File: src/rtl/vend_core.sv
// vend_core: vending-machine transaction core tracking credit, holding vend/short/refund indications, counting sales
module vend_core #(
    parameter int                           N_ITEMS    = 2,
    parameter int                           N_COINS    = 3,
    parameter int                           CREDIT_W   = 12,
    parameter logic [N_ITEMS*CREDIT_W-1:0]  PRICES     = {12'd25, 12'd15},
    parameter logic [N_COINS*CREDIT_W-1:0]  COIN_VALS  = {12'd50, 12'd10, 12'd5},
    parameter int                           MAX_CREDIT = 999,
    parameter int                           HOLD_CYC   = 120_000_000,
    parameter int                           SOLD_W     = 6
) (
    input  logic                        clk,
    input  logic                        reset,
    input  logic [N_COINS-1:0]          coin_stb,
    input  logic [N_ITEMS-1:0]          buy_stb,
    input  logic                        refund_stb,
    output logic [CREDIT_W-1:0]         credit,
    output logic                        out_take,
    output logic [N_ITEMS-1:0]          vend_item,
    output logic                        out_less,
    output logic                        out_money,
    output logic [CREDIT_W-1:0]         change_amt,
    output logic                        coin_reject,
    output logic [N_ITEMS*SOLD_W-1:0]   sold_cnt
);
    localparam int                  TW        = $clog2(HOLD_CYC + 1);
    localparam logic [TW-1:0]       HOLD_LAST = TW'(HOLD_CYC - 1);
    localparam logic [CREDIT_W:0]   MAX_C     = (CREDIT_W+1)'(MAX_CREDIT);

    typedef enum logic [1:0] {IDLE, VEND, LESS, REFUND} state_t;

    state_t                     state_q, state_d;
    logic [TW-1:0]              timer_q, timer_d;
    logic [CREDIT_W-1:0]        credit_q, credit_d;
    logic                       take_q, take_d;
    logic [N_ITEMS-1:0]         item_q, item_d;
    logic                       less_q, less_d;
    logic                       money_q, money_d;
    logic [CREDIT_W-1:0]        chg_q, chg_d;
    logic                       rej_q, rej_d;
    logic [N_ITEMS*SOLD_W-1:0]  sold_q, sold_d;

    logic                       coin_hit;
    logic [CREDIT_W-1:0]        coin_val;
    logic [CREDIT_W:0]          coin_sum;
    logic                       coin_ok;
    logic [CREDIT_W-1:0]        credit_c;
    logic [N_ITEMS-1:0]         buy_oh;
    logic [CREDIT_W-1:0]        buy_price;
    logic                       afford;

    assign coin_sum = {1'b0, credit_q} + {1'b0, coin_val};
    assign coin_ok  = coin_hit && (state_q != REFUND) && (coin_sum <= MAX_C);
    assign credit_c = coin_ok ? coin_sum[CREDIT_W-1:0] : credit_q;
    assign buy_oh   = buy_stb & (~buy_stb + N_ITEMS'(1));
    assign afford   = {1'b0, credit_q} >= {1'b0, buy_price};

    // pick the lowest-index coin and the price of the lowest-index requested item
    always_comb begin
        coin_hit  = 1'b0;
        coin_val  = '0;
        buy_price = '0;
        for (int j = N_COINS - 1; j >= 0; j--) begin
            if (coin_stb[j]) begin
                coin_hit = 1'b1;
                coin_val = COIN_VALS[j*CREDIT_W +: CREDIT_W];
            end
        end
        for (int i = N_ITEMS - 1; i >= 0; i--) begin
            if (buy_stb[i]) buy_price = PRICES[i*CREDIT_W +: CREDIT_W];
        end
    end

    // next-state, credit, indicator and sales-counter logic
    always_comb begin
        state_d  = state_q;
        timer_d  = '0;
        credit_d = credit_c;
        take_d   = take_q;
        item_d   = item_q;
        less_d   = less_q;
        money_d  = money_q;
        chg_d    = chg_q;
        rej_d    = coin_hit && !coin_ok;
        sold_d   = sold_q;
        if (state_q == IDLE) begin
            if (refund_stb && credit_q != '0) begin
                chg_d    = credit_q;
                credit_d = coin_ok ? coin_val : '0;
                money_d  = 1'b1;
                state_d  = REFUND;
            end else if (buy_stb != '0) begin
                if (afford) begin
                    credit_d = CREDIT_W'({1'b0, credit_c} - {1'b0, buy_price});
                    take_d   = 1'b1;
                    item_d   = buy_oh;
                    state_d  = VEND;
                    for (int i = 0; i < N_ITEMS; i++) begin
                        if (buy_oh[i] && sold_q[i*SOLD_W +: SOLD_W] != '1)
                            sold_d[i*SOLD_W +: SOLD_W] = sold_q[i*SOLD_W +: SOLD_W] + SOLD_W'(1);
                    end
                end else begin
                    less_d  = 1'b1;
                    state_d = LESS;
                end
            end
        end else if (timer_q == HOLD_LAST) begin
            state_d = IDLE;
            take_d  = 1'b0;
            item_d  = '0;
            less_d  = 1'b0;
            money_d = 1'b0;
            chg_d   = '0;
        end else begin
            timer_d = timer_q + TW'(1);
        end
    end

    // state and output registers, cleared immediately by reset
    always_ff @(posedge clk or posedge reset) begin
        if (reset) begin
            state_q  <= IDLE;
            timer_q  <= '0;
            credit_q <= '0;
            take_q   <= 1'b0;
            item_q   <= '0;
            less_q   <= 1'b0;
            money_q  <= 1'b0;
            chg_q    <= '0;
            rej_q    <= 1'b0;
            sold_q   <= '0;
        end else begin
            state_q  <= state_d;
            timer_q  <= timer_d;
            credit_q <= credit_d;
            take_q   <= take_d;
            item_q   <= item_d;
            less_q   <= less_d;
            money_q  <= money_d;
            chg_q    <= chg_d;
            rej_q    <= rej_d;
            sold_q   <= sold_d;
        end
    end

    assign credit      = credit_q;
    assign out_take    = take_q;
    assign vend_item   = item_q;
    assign out_less    = less_q;
    assign out_money   = money_q;
    assign change_amt  = chg_q;
    assign coin_reject = rej_q;
    assign sold_cnt    = sold_q;
endmodule

File: config.mk
export PLATFORM = ihp-sg13g2
export DESIGN_NAME = vend_core
export DESIGN_NICKNAME = d
export VERILOG_FILES = /design/src/rtl/vend_core.sv
export SDC_FILE = /design/constraint.sdc
export NUM_CORES = 1
export LEC_CHECK = 0
export BUFFER_PORTS_ARGS = -buffer_cell sg13g2_buf_4
export CAP_MARGIN = 10
export CORE_UTILIZATION = 33
export CTS_CLUSTER_SIZE = 5
export DETAILED_ROUTE_END_ITERATION = 6
export GPL_TIMING_DRIVEN = 0
export PLACE_DENSITY = 0.5
export SYNTH_ARGS = -nofsm -noshare
export SYNTH_HDL_FRONTEND = slang
export SYNTH_SLANG_ARGS = --single-unit
File: constraint.sdc
create_clock -name clk -period 3.95 [get_ports clk]
set_input_delay 0.79 -clock clk [delete_from_list [all_inputs] [get_ports clk]]
set_output_delay 0.79 -clock clk [all_outputs]
set_load 0.02 [all_outputs]
---- Yosys cells after proc, flatten, opt, wreduce, memory -nomap -nowiden ----
Index checks and enable logic that the tools add are counted.
operators by class
  add/sub/neg operators ................... 6
  magnitude comparators ................... 2
  eq/ne operators ......................... 10
  muxes and demuxes ....................... 39
  bitwise operators ....................... 3
  reductions and logical operators ........ 17
operators with widths
  operator                 number
  $mux W12                 12
  $mux W27                 2
  $add A27 B1 Y27 const B  1
  $eq A27 B27 Y1 const B   1
  $mux W2                  9
  $mux W1                  14
  $add A12 B12 Y13         1
  $le A13 B10 Y1 const B   1
  $add A6 B1 Y6 const B    2
  $ge A12 B12 Y1           1
  $ne A6 B6 Y1 const B     2
  $reduce_bool A12 Y1      1
  $sub A12 B12 Y12         1
  $reduce_and A5 Y1        2
  $ne A2 B2 Y1 const B     4
  $reduce_and A4 Y1        2
  $logic_and A1 B1 Y1      6
  $mux W6                  1
  $mux W5                  1
  $ne A2 B1 Y1 const B     2
  $reduce_and A2 Y1        2
  $reduce_bool A2 Y1       2
  $ne A3 B1 Y1 const B     1
  $add A2 B1 Y2 const B    1
  5 further kinds          5
storage, ports and cells
  register bits after elaboration ......... 71
  output and inout bits ................... 42

---- Depth between registers and ports, before layout ----
Gate-level depths: netlist of the first run.
  depth in word-level cells ............... 12
  mapped depth ............................ 15
  depth with buffers taken out ............ 12

---- Least setup slack after synthesis of the first run ----
Ideal clock, no wire load.
  path kind ............................... input to register
  from .................................... in coin_stb[1]
  to ...................................... reg credit_q[8] (netlist: credit[8])
  library setup time ...................... 0.128 ns
  data arrival time ....................... 2.569 ns
  data required time ...................... 3.822 ns
  path slack .............................. 1.253 ns
  stages on the path ...................... 14
  path buffers ............................ 2
  cells stage by stage .................... buf_8 -> or2_1 -> buf_8 -> o21ai_1 -> o21ai_1 -> o21ai_1 -> a221oi_1 -> nor4_2 -> nand3_1 -> xnor2_1 -> or3_1 -> a21oi_2 -> mux2_1 -> o21ai_1
between the ends
  word-level cells in the longest chain between the ends .. 11
  elaborated cells on any way between the ends .. 15
  those cells by class .................... add/sub (2); order compare (1); mux (10); reduce/logical (2)
ends and longest elaborated chain
  what                    line  source
  start, declared         14    input logic [N_COINS-1:0] coin_stb,
  $mux W12 (2 in series)  64    if (coin_stb[j]) begin
  $add A12 B12 Y13        52    assign coin_sum = {1'b0, credit_q} + {1'b0, coin_val};
  $le A13 B10 Y1          53    assign coin_ok = coin_hit && (state_q != REFUND) && (coin_sum <= MAX_C);
  $logic_and A1 B1 Y1     53
  $mux W12                54    assign credit_c = coin_ok ? coin_sum[CREDIT_W-1:0] : credit_q;
  $sub A12 B12 Y12        94    credit_d = CREDIT_W'({1'b0, credit_c} - {1'b0, buy_price});
  $mux W12                93    if (afford) begin
  $mux W12                92    end else if (buy_stb != '0) begin
  $mux W12                87    if (refund_stb && credit_q != '0) begin
  $mux W12 (*)            86    if (state_q == IDLE) begin
  net credit_d[8]         34    logic [CREDIT_W-1:0] credit_q, credit_d;
  end signal, assigned    135   credit_q <= credit_d;
  end, declared           34
Mark *: on every way through the listed nets, which the timed path passes. The rest lies on a longest branch.
A chain may end at the register's enable or synchronous reset.

---- Worst setup path in the final report of the first run ----
  from .................................... in coin_stb[0]
  to ...................................... reg credit_q[3] (netlist: credit[3])
between the ends
  word-level cells in the longest chain between the ends .. 10
  elaborated cells on any way between the ends .. 13
  those cells by class .................... add/sub (2); order compare (1); mux (8); reduce/logical (2)
ends and longest elaborated chain
  what                 line
  $mux W12             64
  $add A12 B12 Y13     52
  $le A13 B10 Y1       53
  $logic_and A1 B1 Y1  53
  $mux W12             54
  $sub A12 B12 Y12     94
  $mux W12             93
  $mux W12             92
  $mux W12             87
  $mux W12 (*)         86
  net credit_d[3]      34
Marks and branches as above.

==> flow_metrics.py, run 1 <==
metrics = {
    "outcome": {
        "status": "complete, but fails checks",
        "violations": "fanout limit",
    },
    "timing": {
        "post-route-min-period_ns": 3.10,
        "finClkSkew_ns": 0.00287,
        "fmax_mhz": 322,
        "drv_fanout": 1,
        "slew_viol_final": 0,
        "slew_headroom_pct": 82.9,
        "timing.final.crit_share_pct": 78.6,
        "worst_pin_slew_ns": 0.428,
        "setup_tns_ns": 0,
        "rsz0062_at_grt": "false",
        "setup_viol": 0,
        "final_hold_viol_count": 0,
    },
    "clock_network": {
        "postCtsResizedCells": 0,
        "cts_hold_buf": 0,
        "clk_pin_slew_ns": 0.03,
        "numCtsBuffers": 17,
        "cts_root_buf": "buf_8",
        "cts_sinks": 71,
        "cts_tree": "done",
        "clock_latency_ns": 0.29,
        "postCtsSetupBuffers": 0,
        "ctsHtreeMaxLevel": 4,
        "clockBufferDepth": 2,
    },
    "route": {
        "vias_per_cell": 6.26,
        "drt-metal2-wl_um": 7960,
        "drtIter0Drc": 188,
        "drc_errors": 0,
        "first_pass_iters": 4,
        "wl_metal3_um": 7540,
        "vias": 3705,
        "wirelength_um": 15700,
        "final_antenna_net_count": 0,
        "wl_per_cell_um": 26.5,
        "wl_metal4_um": 205,
    },
    "synth": {
        "yosysWarningCount": 1,
        "synth_top_area_share_pct": 45.6,
        "syn_area_sq_um": 7630,
        "synth-main-ff-cell": "dfrbpq_1",
        "synthCells": 489,
        "syn-num-nets": 497,
        "yosys.cell_count.top_type": "dfrbpq_1",
        "synth-seq-cells": 71,
        "netlist_top_cells_count": "dfrbpq_1, nand2_1, nor2_1",
        "synth_area_leader_cell": "dfrbpq_1",
        "synth-seq-area-share_pct": 45.6,
        "ys_types": 38,
        "synthTopCellsByArea": "dfrbpq_1, nand2_1, xnor2_1, o21ai_1, nor2_1",
        "synth.avg_cell_area_sq_um": 15.6,
    },
    "worst_hold_path": {
        "hp-class": "register to register",
    },
    "power": {
        "powerDensity_nw_per_um2": 285,
        "p_leak_nw": 870,
        "vdd_drop_max_mv": 3.10,
    },
    "placement": {
        "hpwl_um": 12100,
        "port_buffers": 47,
        "dpl-instance-area_sq_um": 8530,
        "gp_congestion": 0.479,
    },
    "worst_setup_path": {
        "endpoint_kind": "register",
        "cpPeakStageDelay_ns": 0.41,
        "critPathLaunchType": "input port",
        "cp_slowest_cell": "nor4_2",
        "path_cells": "buf_8 > buf_1 > buf_4 > buf_1 > a21oi_1 > a21oi_1 > mux2_1 > a221oi_1 > nor4_2 > nand2_1 > xnor2_1 > nand4_1 > a221oi_1 > xnor2_1 > o21ai_1",
        "cp_max_fo": 8,
        "cp.arrival_ns": 3.26,
        "crit_required_ns": 4.10,
        "crit_type": "input port to register",
    },
    "global_routing": {
        "grt_pass1_wl_um": 25000,
        "grtUsageTotal_pct": 6.30,
        "gr-total-overflow": 0,
        "antenna_found_initial": 0,
        "grt_start_max_net_pins": 17,
        "grt_pass1_vias": 3902,
    },
    "run": {
        "maxCapViolations": 0,
    },
    "die": {
        "core_area_sq_um": 22400,
        "taps": 0,
        "io-pin-count": 50,
        "dieArea_sq_um": 35000,
        "chipWidth_um": 187,
        "fp.dieH_um": 187,
        "start_util_pct": 34.1,
        "rows": 39,
    },
    "cells_and_area": {
        "fillers": 1386,
        "finish.instance_area_sq_um": 9330,
        "fin_nets": 593,
        "antenna_cells": 0,
        "fin_util_pct": 41.7,
        "drive_gt1_share_pct": 14.4,
        "areaGrowthSynthToFinish_pct": 22.3,
    },
}
## final timing paths
path	cells after the start	from	end	slack, ns
max	15	coin_stb[0]	credit[3]	0.85
min	1	sold_cnt[3]	sold_cnt[3]	0.29
max reg2reg	14	credit[3]	credit[3]	1.27
min reg2reg	1	sold_cnt[3]	sold_cnt[3]	0.29
max in group asynchronous	5	reset	sold_cnt[6]	2.46
min in group asynchronous	3	reset	timer_q[2]	0.99
## report_power, final
part | total [mW] | switching, mW | internal [mW]
combinational | 0.620 | 0.339 | 0.281
clock | 0.879 | 0.267 | 0.612
sequential | 1.16 | 0.0524 | 1.11
total | 2.66 | 0.658 | 2.00
## cells in the final DEF (no fill, tap or decap), drive strengths merged, types with 7 or more instances in the layout
cell type | synthesis | layout
a21o | 9 | 9
a21oi | 18 | 18
a22oi | 15 | 15
and2 | 11 | 11
buf | 36 | 130
dfrbpq | 71 | 71
inv | 20 | 29
mux2 | 8 | 8
nand2 | 62 | 62
nand2b | 9 | 9
nand3 | 24 | 24
nand4 | 17 | 17
nor2 | 48 | 48
nor2b | 10 | 10
nor3 | 11 | 11
o21ai | 38 | 38
or2 | 7 | 7
xnor2 | 30 | 30
xor2 | 16 | 16
## sequential cells by signal, indices dropped and copies added, names as in the netlist
| register | count |
|---|---|
| timer_q | 27 |
| change_amt | 12 |
| credit | 12 |
| sold_cnt | 12 |
| state_q | 2 |
| vend_item | 2 |
| coin_reject | 1 |
| out_less | 1 |
| out_money | 1 |
| out_take | 1 |
## metrics by stage
stage          std cells  setup WS (ns)  power, mW  hold slack (ns)
6_report             592          0.845       2.66            0.292
3_5_place_dp         566          0.590       1.79            0.288
3_3_place_gp         536          0.851       1.77            0.283
2_1_floorplan        489           1.25       1.58            0.281
5_1_grt              592          0.656       2.78            0.311
4_1_cts              592          0.901       2.68            0.298
## worst max-delay path, delay by kind of cell
| family | cells | cell delay (ns) |
|---|---|---|
| buffers and inverters | 4 | 0.51 |
| multiplexers | 1 | 0.17 |
| XOR/XNOR | 2 | 0.30 |
| AO/OA/AOI/OAI | 5 | 0.66 |
| AND/OR/NAND/NOR | 3 | 0.81 |
## kinds of logic after synthesis
| family | synth area share (%) |
|---|---|
| AO/OA/AOI/OAI | 11.3 |
| flip-flops | 45.6 |
| multiplexers | 1.90 |
| XOR/XNOR | 8.75 |
| buffers and inverters | 6.51 |
| AND/OR/NAND/NOR | 25.9 |
## area by class of cell
type                       count  area [sq um]  share of cell area (%)
sequential                    71          3480                    37.3
inverter                      20           111                    1.19
multi-input combinational    362          3660                    39.2
clock inverter                 9          49.0                   0.525
clock buffer                  17           749                    8.03
buffer                        36           386                    4.14
timing repair buffer          77           900                    9.65
## metal layers
layer | track usage [%] | up-vias | share of wire [%]
Metal1 | - | 1929 | -
Metal2 | 14.5 | 1717 | 51
Metal3 | 10.9 | 59 | 48
Metal4 | 0.0898 | 0 | 1.3
Metal5 | 0 | - | 0
Note: power is estimated with default switching activity, not from simulation.
==> run 2, diff against run 1 <==
--- a/config.mk
+++ b/config.mk
@@ -5,13 +5,14 @@
 export SDC_FILE = /design/constraint.sdc
 export NUM_CORES = 1
 export LEC_CHECK = 0
+export ABC_AREA = 1
 export BUFFER_PORTS_ARGS = -buffer_cell sg13g2_buf_4
 export CAP_MARGIN = 10
 export CORE_UTILIZATION = 33
 export CTS_CLUSTER_SIZE = 5
 export DETAILED_ROUTE_END_ITERATION = 6
 export GPL_TIMING_DRIVEN = 0
-export PLACE_DENSITY = 0.5
+export PLACE_DENSITY = 0.51
 export SYNTH_ARGS = -nofsm -noshare
 export SYNTH_HDL_FRONTEND = slang
 export SYNTH_SLANG_ARGS = --single-unit
==> constraint.sdc (replaced) <==
create_clock -name clk -period 2.95 [get_ports clk]
set_input_delay 0.59 -clock clk [delete_from_list [all_inputs] [get_ports clk]]
set_output_delay 0.59 -clock clk [all_outputs]
set_load 0.02 [all_outputs]
==> run 2 against run 1 <==
Compared with the run above:
- area after synthesis fell by 6.9%
- sequential power rose by 53%
- largest cell class is now registers
- synthesized cell count rose by 2.2%
- the run still ends with fanout limit unresolved
- highest routed layer unchanged
==> flow_metrics.py, run 2 <==
metrics = {
    "outcome": {
        "status": "complete, but fails checks",
        "violations": "fanout limit",
    },
    "synth": {
        "synth-main-ff-cell": "dfrbpq_1",
        "yosysWarningCount": 1,
        "synthCells": 500,
        "netlist_top_cells_count": "nand2_1, dfrbpq_1, inv_1",
        "synthTopCellsByArea": "dfrbpq_1, nand2_1, nor2_1, inv_1, nand3_1",
        "synth_top_area_share_pct": 49.0,
        "synth.avg_cell_area_sq_um": 14.2,
        "syn_area_sq_um": 7100,
        "synth_area_leader_cell": "dfrbpq_1",
        "yosys.cell_count.top_type": "nand2_1",
        "synth-seq-cells": 71,
        "ys_types": 30,
        "syn-num-nets": 508,
        "synth-seq-area-share_pct": 49.0,
    },
    "die": {
        "chipWidth_um": 182,
        "start_util_pct": 33.8,
        "taps": 0,
        "fp.dieH_um": 182,
        "rows": 38,
        "core_area_sq_um": 21000,
        "io-pin-count": 50,
        "dieArea_sq_um": 33000,
    },
    "run": {
        "maxCapViolations": 0,
    },
    "clock_network": {
        "clockBufferDepth": 2,
        "cts_hold_buf": 0,
        "numCtsBuffers": 17,
        "cts_tree": "done",
        "ctsHtreeMaxLevel": 4,
        "cts_sinks": 71,
        "clk_pin_slew_ns": 0.03,
        "clock_latency_ns": 0.30,
        "cts_root_buf": "buf_8",
    },
    "timing": {
        "post-route-min-period_ns": 2.62,
        "drv_fanout": 1,
        "rsz0062_at_grt": "false",
        "setup_viol": 0,
        "hold_slack_ns": 0.287,
        "worst_pin_slew_ns": 0.307,
        "fmax_mhz": 382,
        "finClkSkew_ns": 0.0177,
        "timing.final.crit_share_pct": 88.8,
        "final_hold_viol_count": 0,
        "setup_tns_ns": 0,
        "slew_headroom_pct": 87.7,
        "slew_viol_final": 0,
    },
    "global_routing": {
        "grt_pass1_vias": 3603,
        "gr-total-overflow": 0,
        "grt_start_max_net_pins": 17,
        "antenna_found_initial": 0,
        "grt_pass1_wl_um": 23000,
        "grtUsageTotal_pct": 6.13,
    },
    "worst_setup_path": {
        "cp_max_fo": 8,
        "r2r_end": "credit[10]",
        "reg2reg_depth": 25,
        "endpoint_kind": "register",
        "crit_required_ns": 3.13,
        "r2r_start": "credit[0]",
        "critPathLaunchType": "input port",
        "rrSetupSlack_ns": 0.43,
        "cp.arrival_ns": 2.80,
        "crit_type": "input port to register",
    },
    "placement": {
        "port_buffers": 47,
        "hpwl_um": 11300,
        "gp_congestion": 0.476,
    },
    "cells_and_area": {
        "areaGrowthSynthToFinish_pct": 23.8,
        "antenna_cells": 0,
        "fillers": 1370,
        "fin_nets": 601,
        "final_common_cell": "nand2_1",
        "layout_common_cells": "nand2_1, inv_1, dfrbpq_1, nor2_1, buf_4",
        "largest_reg_flops": 27,
        "drive_gt1_share_pct": 17.7,
        "top_register": "timer_q",
    },
    "power": {
        "p_leak_nw": 806,
        "vdd_drop_max_mv": 7.97,
        "powerDensity_nw_per_um2": 492,
    },
    "route": {
        "vias": 3418,
        "vias_per_cell": 5.70,
        "first_pass_iters": 4,
        "final_antenna_net_count": 0,
        "drc_errors": 0,
        "wirelength_um": 14300,
        "wl_per_cell_um": 23.8,
        "drtIter0Drc": 153,
    },
    "worst_hold_path": {
        "hp-class": "register to register",
        "hp-start": "sold_cnt[4]",
        "min_path_cells": 1,
        "min_to": "sold_cnt[4]",
    },
}
run 2: changes by cell type in the layout (fill, tap and decap cells not counted), moves of 10 or more:
cell     previous run  this run
xnor2_1            30        11
a22oi_1            15         5
inv_1              28        76
nand2_2             1        13
buf_1              54        35
nand3_1            24        34
nand2_1            61        90
nand4_1            17         3
nor3_1             10        34
run 2: metrics by stage:
step | setup WS, ns | area (sq um) | cells | power, mW | util [%]
final | 0.331 | 8790 | 600 | 4.32 | 41.8
after global routing | 0.0540 | 8790 | 600 | 4.57 | 41.8
after CTS | 0.239 | 8740 | 595 | 4.34 | 41.6
after detailed placement | -0.0582 | 7940 | 569 | 3.16 | 37.8
after global placement | 0.108 | 7780 | 547 | 3.13 | 37.0
after floorplan | 0.492 | 7100 | 500 | 2.64 | -
run 2: routing by layer:
layer	track usage, %	vias up	routed length (um)
Metal5	0	-	0
Metal1	-	1846	-
Metal3	10.3	22	6740
Metal2	14.7	1550	7400
Metal4	0	0	129
run 2: worst max path at each step:
stage	start	to	depth (start not counted)
floorplan	coin_stb[0]	credit[10]	22
global placement	coin_stb[1]	credit[7]	24
detailed placement	coin_stb[1]	credit[7]	25
CTS	coin_stb[1]	credit[7]	25
global route	coin_stb[1]	credit[11]	23
finish	coin_stb[0]	credit[10]	23
run 2: cell families (layout without fill, tap and decap cells):
logic type | count (synthesis) | after routing | synth area share [%]
and+or+nand+nor | 273 | 273 | 32.8
buffers and inverters | 83 | 183 | 7.21
DFF | 71 | 71 | 49.0
AOI/OAI and AO/OA | 54 | 54 | 7.10
xor gates and xnor gates | 18 | 18 | 3.68
muxes | 1 | 1 | 0.281
run 2: area by class of cell:
| class | count | area [sq um] | area share, % |
|---|---|---|---|
| Sequential cell | 71 | 3480 | 39.6 |
| Buffer | 13 | 122 | 1.38 |
| Clock inverter | 9 | 49.0 | 0.557 |
| Timing Repair Buffer | 74 | 885 | 10.1 |
| Multi-Input combinational cell | 346 | 3120 | 35.4 |
| Inverter | 70 | 390 | 4.44 |
| Clock buffer | 17 | 749 | 8.53 |
run 2: what timing repair did:
item                       CTS  global route
setup endpoints to repair    0             8
setup buffers                0             5
resized for setup            0             1
run 2: power breakdown:
part / total [mW] / switching (mW) / internal [mW]
Sequential: 1.78 / 0.122 / 1.65
Clock: 1.16 / 0.343 / 0.820
Combinational: 1.38 / 0.797 / 0.584
Total: 4.32 / 1.26 / 3.06
run 2: worst max-delay path: stages:
cell	delay, ns
buf_4	0.08
inv_4	0.04
nand3_1	0.18
inv_1	0.09
nand2_1	0.10
nand2_2	0.07
nand2b_1	0.08
nand2_1	0.07
a21oi_1	0.08
nand3_1	0.17
nand2_2	0.09
buf_8	0.08
buf_1	0.15
mux2_2	0.25
nor2_2	0.07
nand2_1	0.08
nor2_1	0.09
nand3_1	0.15
nor2b_1	0.09
nand2_1	0.07
nand2_1	0.04
nand2_1	0.05
nand2_1	0.04
==> run 3, diff against run 2 <==
--- a/config.mk
+++ b/config.mk
@@ -8,6 +8,7 @@
 export ABC_AREA = 1
 export BUFFER_PORTS_ARGS = -buffer_cell sg13g2_buf_4
 export CAP_MARGIN = 10
+export CORE_MARGIN = 25
 export CORE_UTILIZATION = 33
 export CTS_CLUSTER_SIZE = 5
 export DETAILED_ROUTE_END_ITERATION = 6
==> run 3 against run 2 <==
Compared with the run above:
- the flow still finishes with violations (fanout limit)
- register-to-register slack worse by 0.05 ns
- die area up 17%
- non-clock buffer count fell by 1
- cell count decreased by 0.17%
- worst setup slack worse by 0.067 ns
- sequential power about the same
- sequential share of layout area grew 0.065 points
- critical path type unchanged
- largest cell class unchanged
==> flow_metrics.py, run 3 (synthesis gave the netlist of run 2 again) <==
metrics = {
    "worst_setup_path": {
        "crit_required_ns": 3.12,
        "cp_max_fo": 8,
        "cpPeakStageDelay_ns": 0.21,
        "critical_path.startpoint": "coin_stb[0]",
        "path_cells": "buf_4 > inv_4 > nand3_1 > nand2_1 > nand2_2 > nor2_2 > nand2_1 > nand2_1 > nand2_1 > nand2_1 > nand3_1 > nand2_2 > buf_8 > buf_1 > nor2_1 > a21oi_1 > inv_1 > nand2_1 > nand3_1 > nand2_1 > nor2b_1 > nor2_1 > nor3_1 > a21oi_1",
        "endpoint_kind": "register",
        "crit_type": "input port to register",
        "critPathLaunchType": "input port",
        "critPathMostFrequentCell": "nand2_1",
        "cp_slowest_cell": "nand3_1",
        "r2r_start": "credit[2]",
        "cp.arrival_ns": 2.85,
    },
    "route": {
        "final_antenna_net_count": 0,
        "wl_per_cell_um": 24.1,
        "drtIter0Drc": 137,
        "vias": 3394,
        "vias_per_cell": 5.67,
        "drc_errors": 0,
        "wirelength_um": 14500,
        "first_pass_iters": 4,
    },
    "die": {
        "io-pin-count": 50,
        "chipWidth_um": 197,
        "dieArea_sq_um": 38700,
        "core_area_sq_um": 21000,
        "taps": 0,
        "rows": 38,
        "fp.dieH_um": 197,
        "start_util_pct": 33.9,
    },
    "timing": {
        "finClkSkew_ns": 0.0135,
        "timing.final.crit_share_pct": 91.0,
        "post-route-min-period_ns": 2.69,
        "final_hold_viol_count": 0,
        "slew_headroom_pct": 88.6,
        "rsz0062_at_grt": "false",
        "worst_pin_slew_ns": 0.287,
        "fmax_mhz": 372,
        "setup_tns_ns": 0,
        "drv_fanout": 1,
        "setup_ws_ns": 0.264,
        "setup_viol": 0,
        "slew_viol_final": 0,
        "hold_slack_ns": 0.285,
    },
    "power": {
        "finalPower_mw": 4.31,
        "p_sw_share_pct": 29.2,
        "vdd_drop_max_mv": 10.2,
        "p_seq_share_pct": 41.2,
        "power_switching_mw": 1.26,
        "internal_power_mw": 3.05,
        "powerDensity_nw_per_um2": 491,
        "clkPwrFrac_pct": 27.0,
        "pwr-share-comb_pct": 31.8,
        "p_leak_nw": 812,
    },
    "clock_network": {
        "clockBufferDepth": 2,
        "clk_pin_slew_ns": 0.03,
        "numCtsBuffers": 17,
        "clock_latency_ns": 0.30,
        "cts_sinks": 71,
        "ctsHtreeMaxLevel": 4,
        "cts_hold_buf": 0,
        "cts_root_buf": "buf_8",
        "cts_tree": "done",
    },
    "placement": {
        "hpwl_um": 11600,
        "pre_cts_slack_ns": -0.0400,
        "gp_congestion": 0.494,
        "port_buffers": 47,
    },
    "cells_and_area": {
        "drive_gt1_share_pct": 17.5,
        "fin_nets": 600,
        "top_register": "timer_q",
        "layout_common_cells": "nand2_1, inv_1, dfrbpq_1, nor2_1, buf_4",
        "areaGrowthSynthToFinish_pct": 23.6,
        "final_common_cell": "nand2_1",
        "largest_reg_flops": 27,
        "antenna_cells": 0,
    },
    "worst_hold_path": {
        "hp-class": "register to register",
        "hp-start": "timer_q[0]",
    },
    "global_routing": {
        "grt_pass1_wl_um": 22900,
        "grt_pass1_vias": 3576,
        "grt_start_max_net_pins": 17,
        "grtUsageTotal_pct": 5.23,
        "gr-total-overflow": 0,
        "antenna_found_initial": 0,
    },
    "outcome": {
        "violations": "fanout limit",
        "status": "complete, but fails checks",
    },
    "run": {
        "maxCapViolations": 0,
    },
}
-- run 3: area by class of cell --
cell class	instances	area, sq um
Timing Repair Buffer	73	871
Fill cell	1311	12200
Buffer	13	122
Multi-Input combinational cell	346	3120
Sequential cell	71	3480
Clock buffer	17	749
Inverter	70	390
Clock inverter	9	49.0
-- run 3: timing repair --
item                       in CTS  in global routing
setup buffers                   0                  3
resized for setup               0                  1
setup endpoints to repair       0                  6
-- run 3: stage by stage --
stage	instances	utilization [%]	area (sq um)
final	599	41.9	8770
after global routing	599	41.9	8770
after CTS	596	41.7	8750
after detailed placement	570	37.9	7950
after global placement	547	37.1	7780
after floorplan	500	-	7100
-- run 3: worst max-delay path: cells and delay by family --
kind	cells	cell delay [ns]
AND/OR/NAND/NOR	17	1.59
buffers and inverters	5	0.46
AO/OA/AOI/OAI	2	0.18
-- run 3: final timing paths --
| path | endpoint | slack (ns) | depth (start not counted) |
|---|---|---|---|
| setup / recovery | credit[7] | 0.26 | 24 |
| hold reg to reg | timer_q[0] | 0.28 | 1 |
| min in group asynchronous | vend_item[1] | 0.68 | 3 |
| setup reg to reg | credit[7] | 0.38 | 23 |
| hold / removal | timer_q[0] | 0.28 | 1 |
| max in group asynchronous | change_amt[6] | 1.62 | 5 |
-- run 3: per-layer routing --
metal | GRT usage, % | vias up | wire, um
Metal1 | - | 1844 | -
Metal4 | 0 | 0 | 182
Metal3 | 9.09 | 25 | 6740
Metal5 | 0 | - | 0
Metal2 | 12.1 | 1525 | 7530
-- run 3: power groups by stage --
| stage | Combinational, mW | Sequential [mW] | Clock (mW) |
|---|---|---|---|
| 2_1_floorplan | 0.764 | 1.87 | 0 |
| 3_3_place_gp | 1.34 | 1.79 | 0 |
| 3_5_place_dp | 1.37 | 1.79 | 0 |
| 4_1_cts | 1.38 | 1.78 | 1.19 |
| 5_1_grt | 1.53 | 1.80 | 1.23 |
| 6_report | 1.37 | 1.78 | 1.16 |
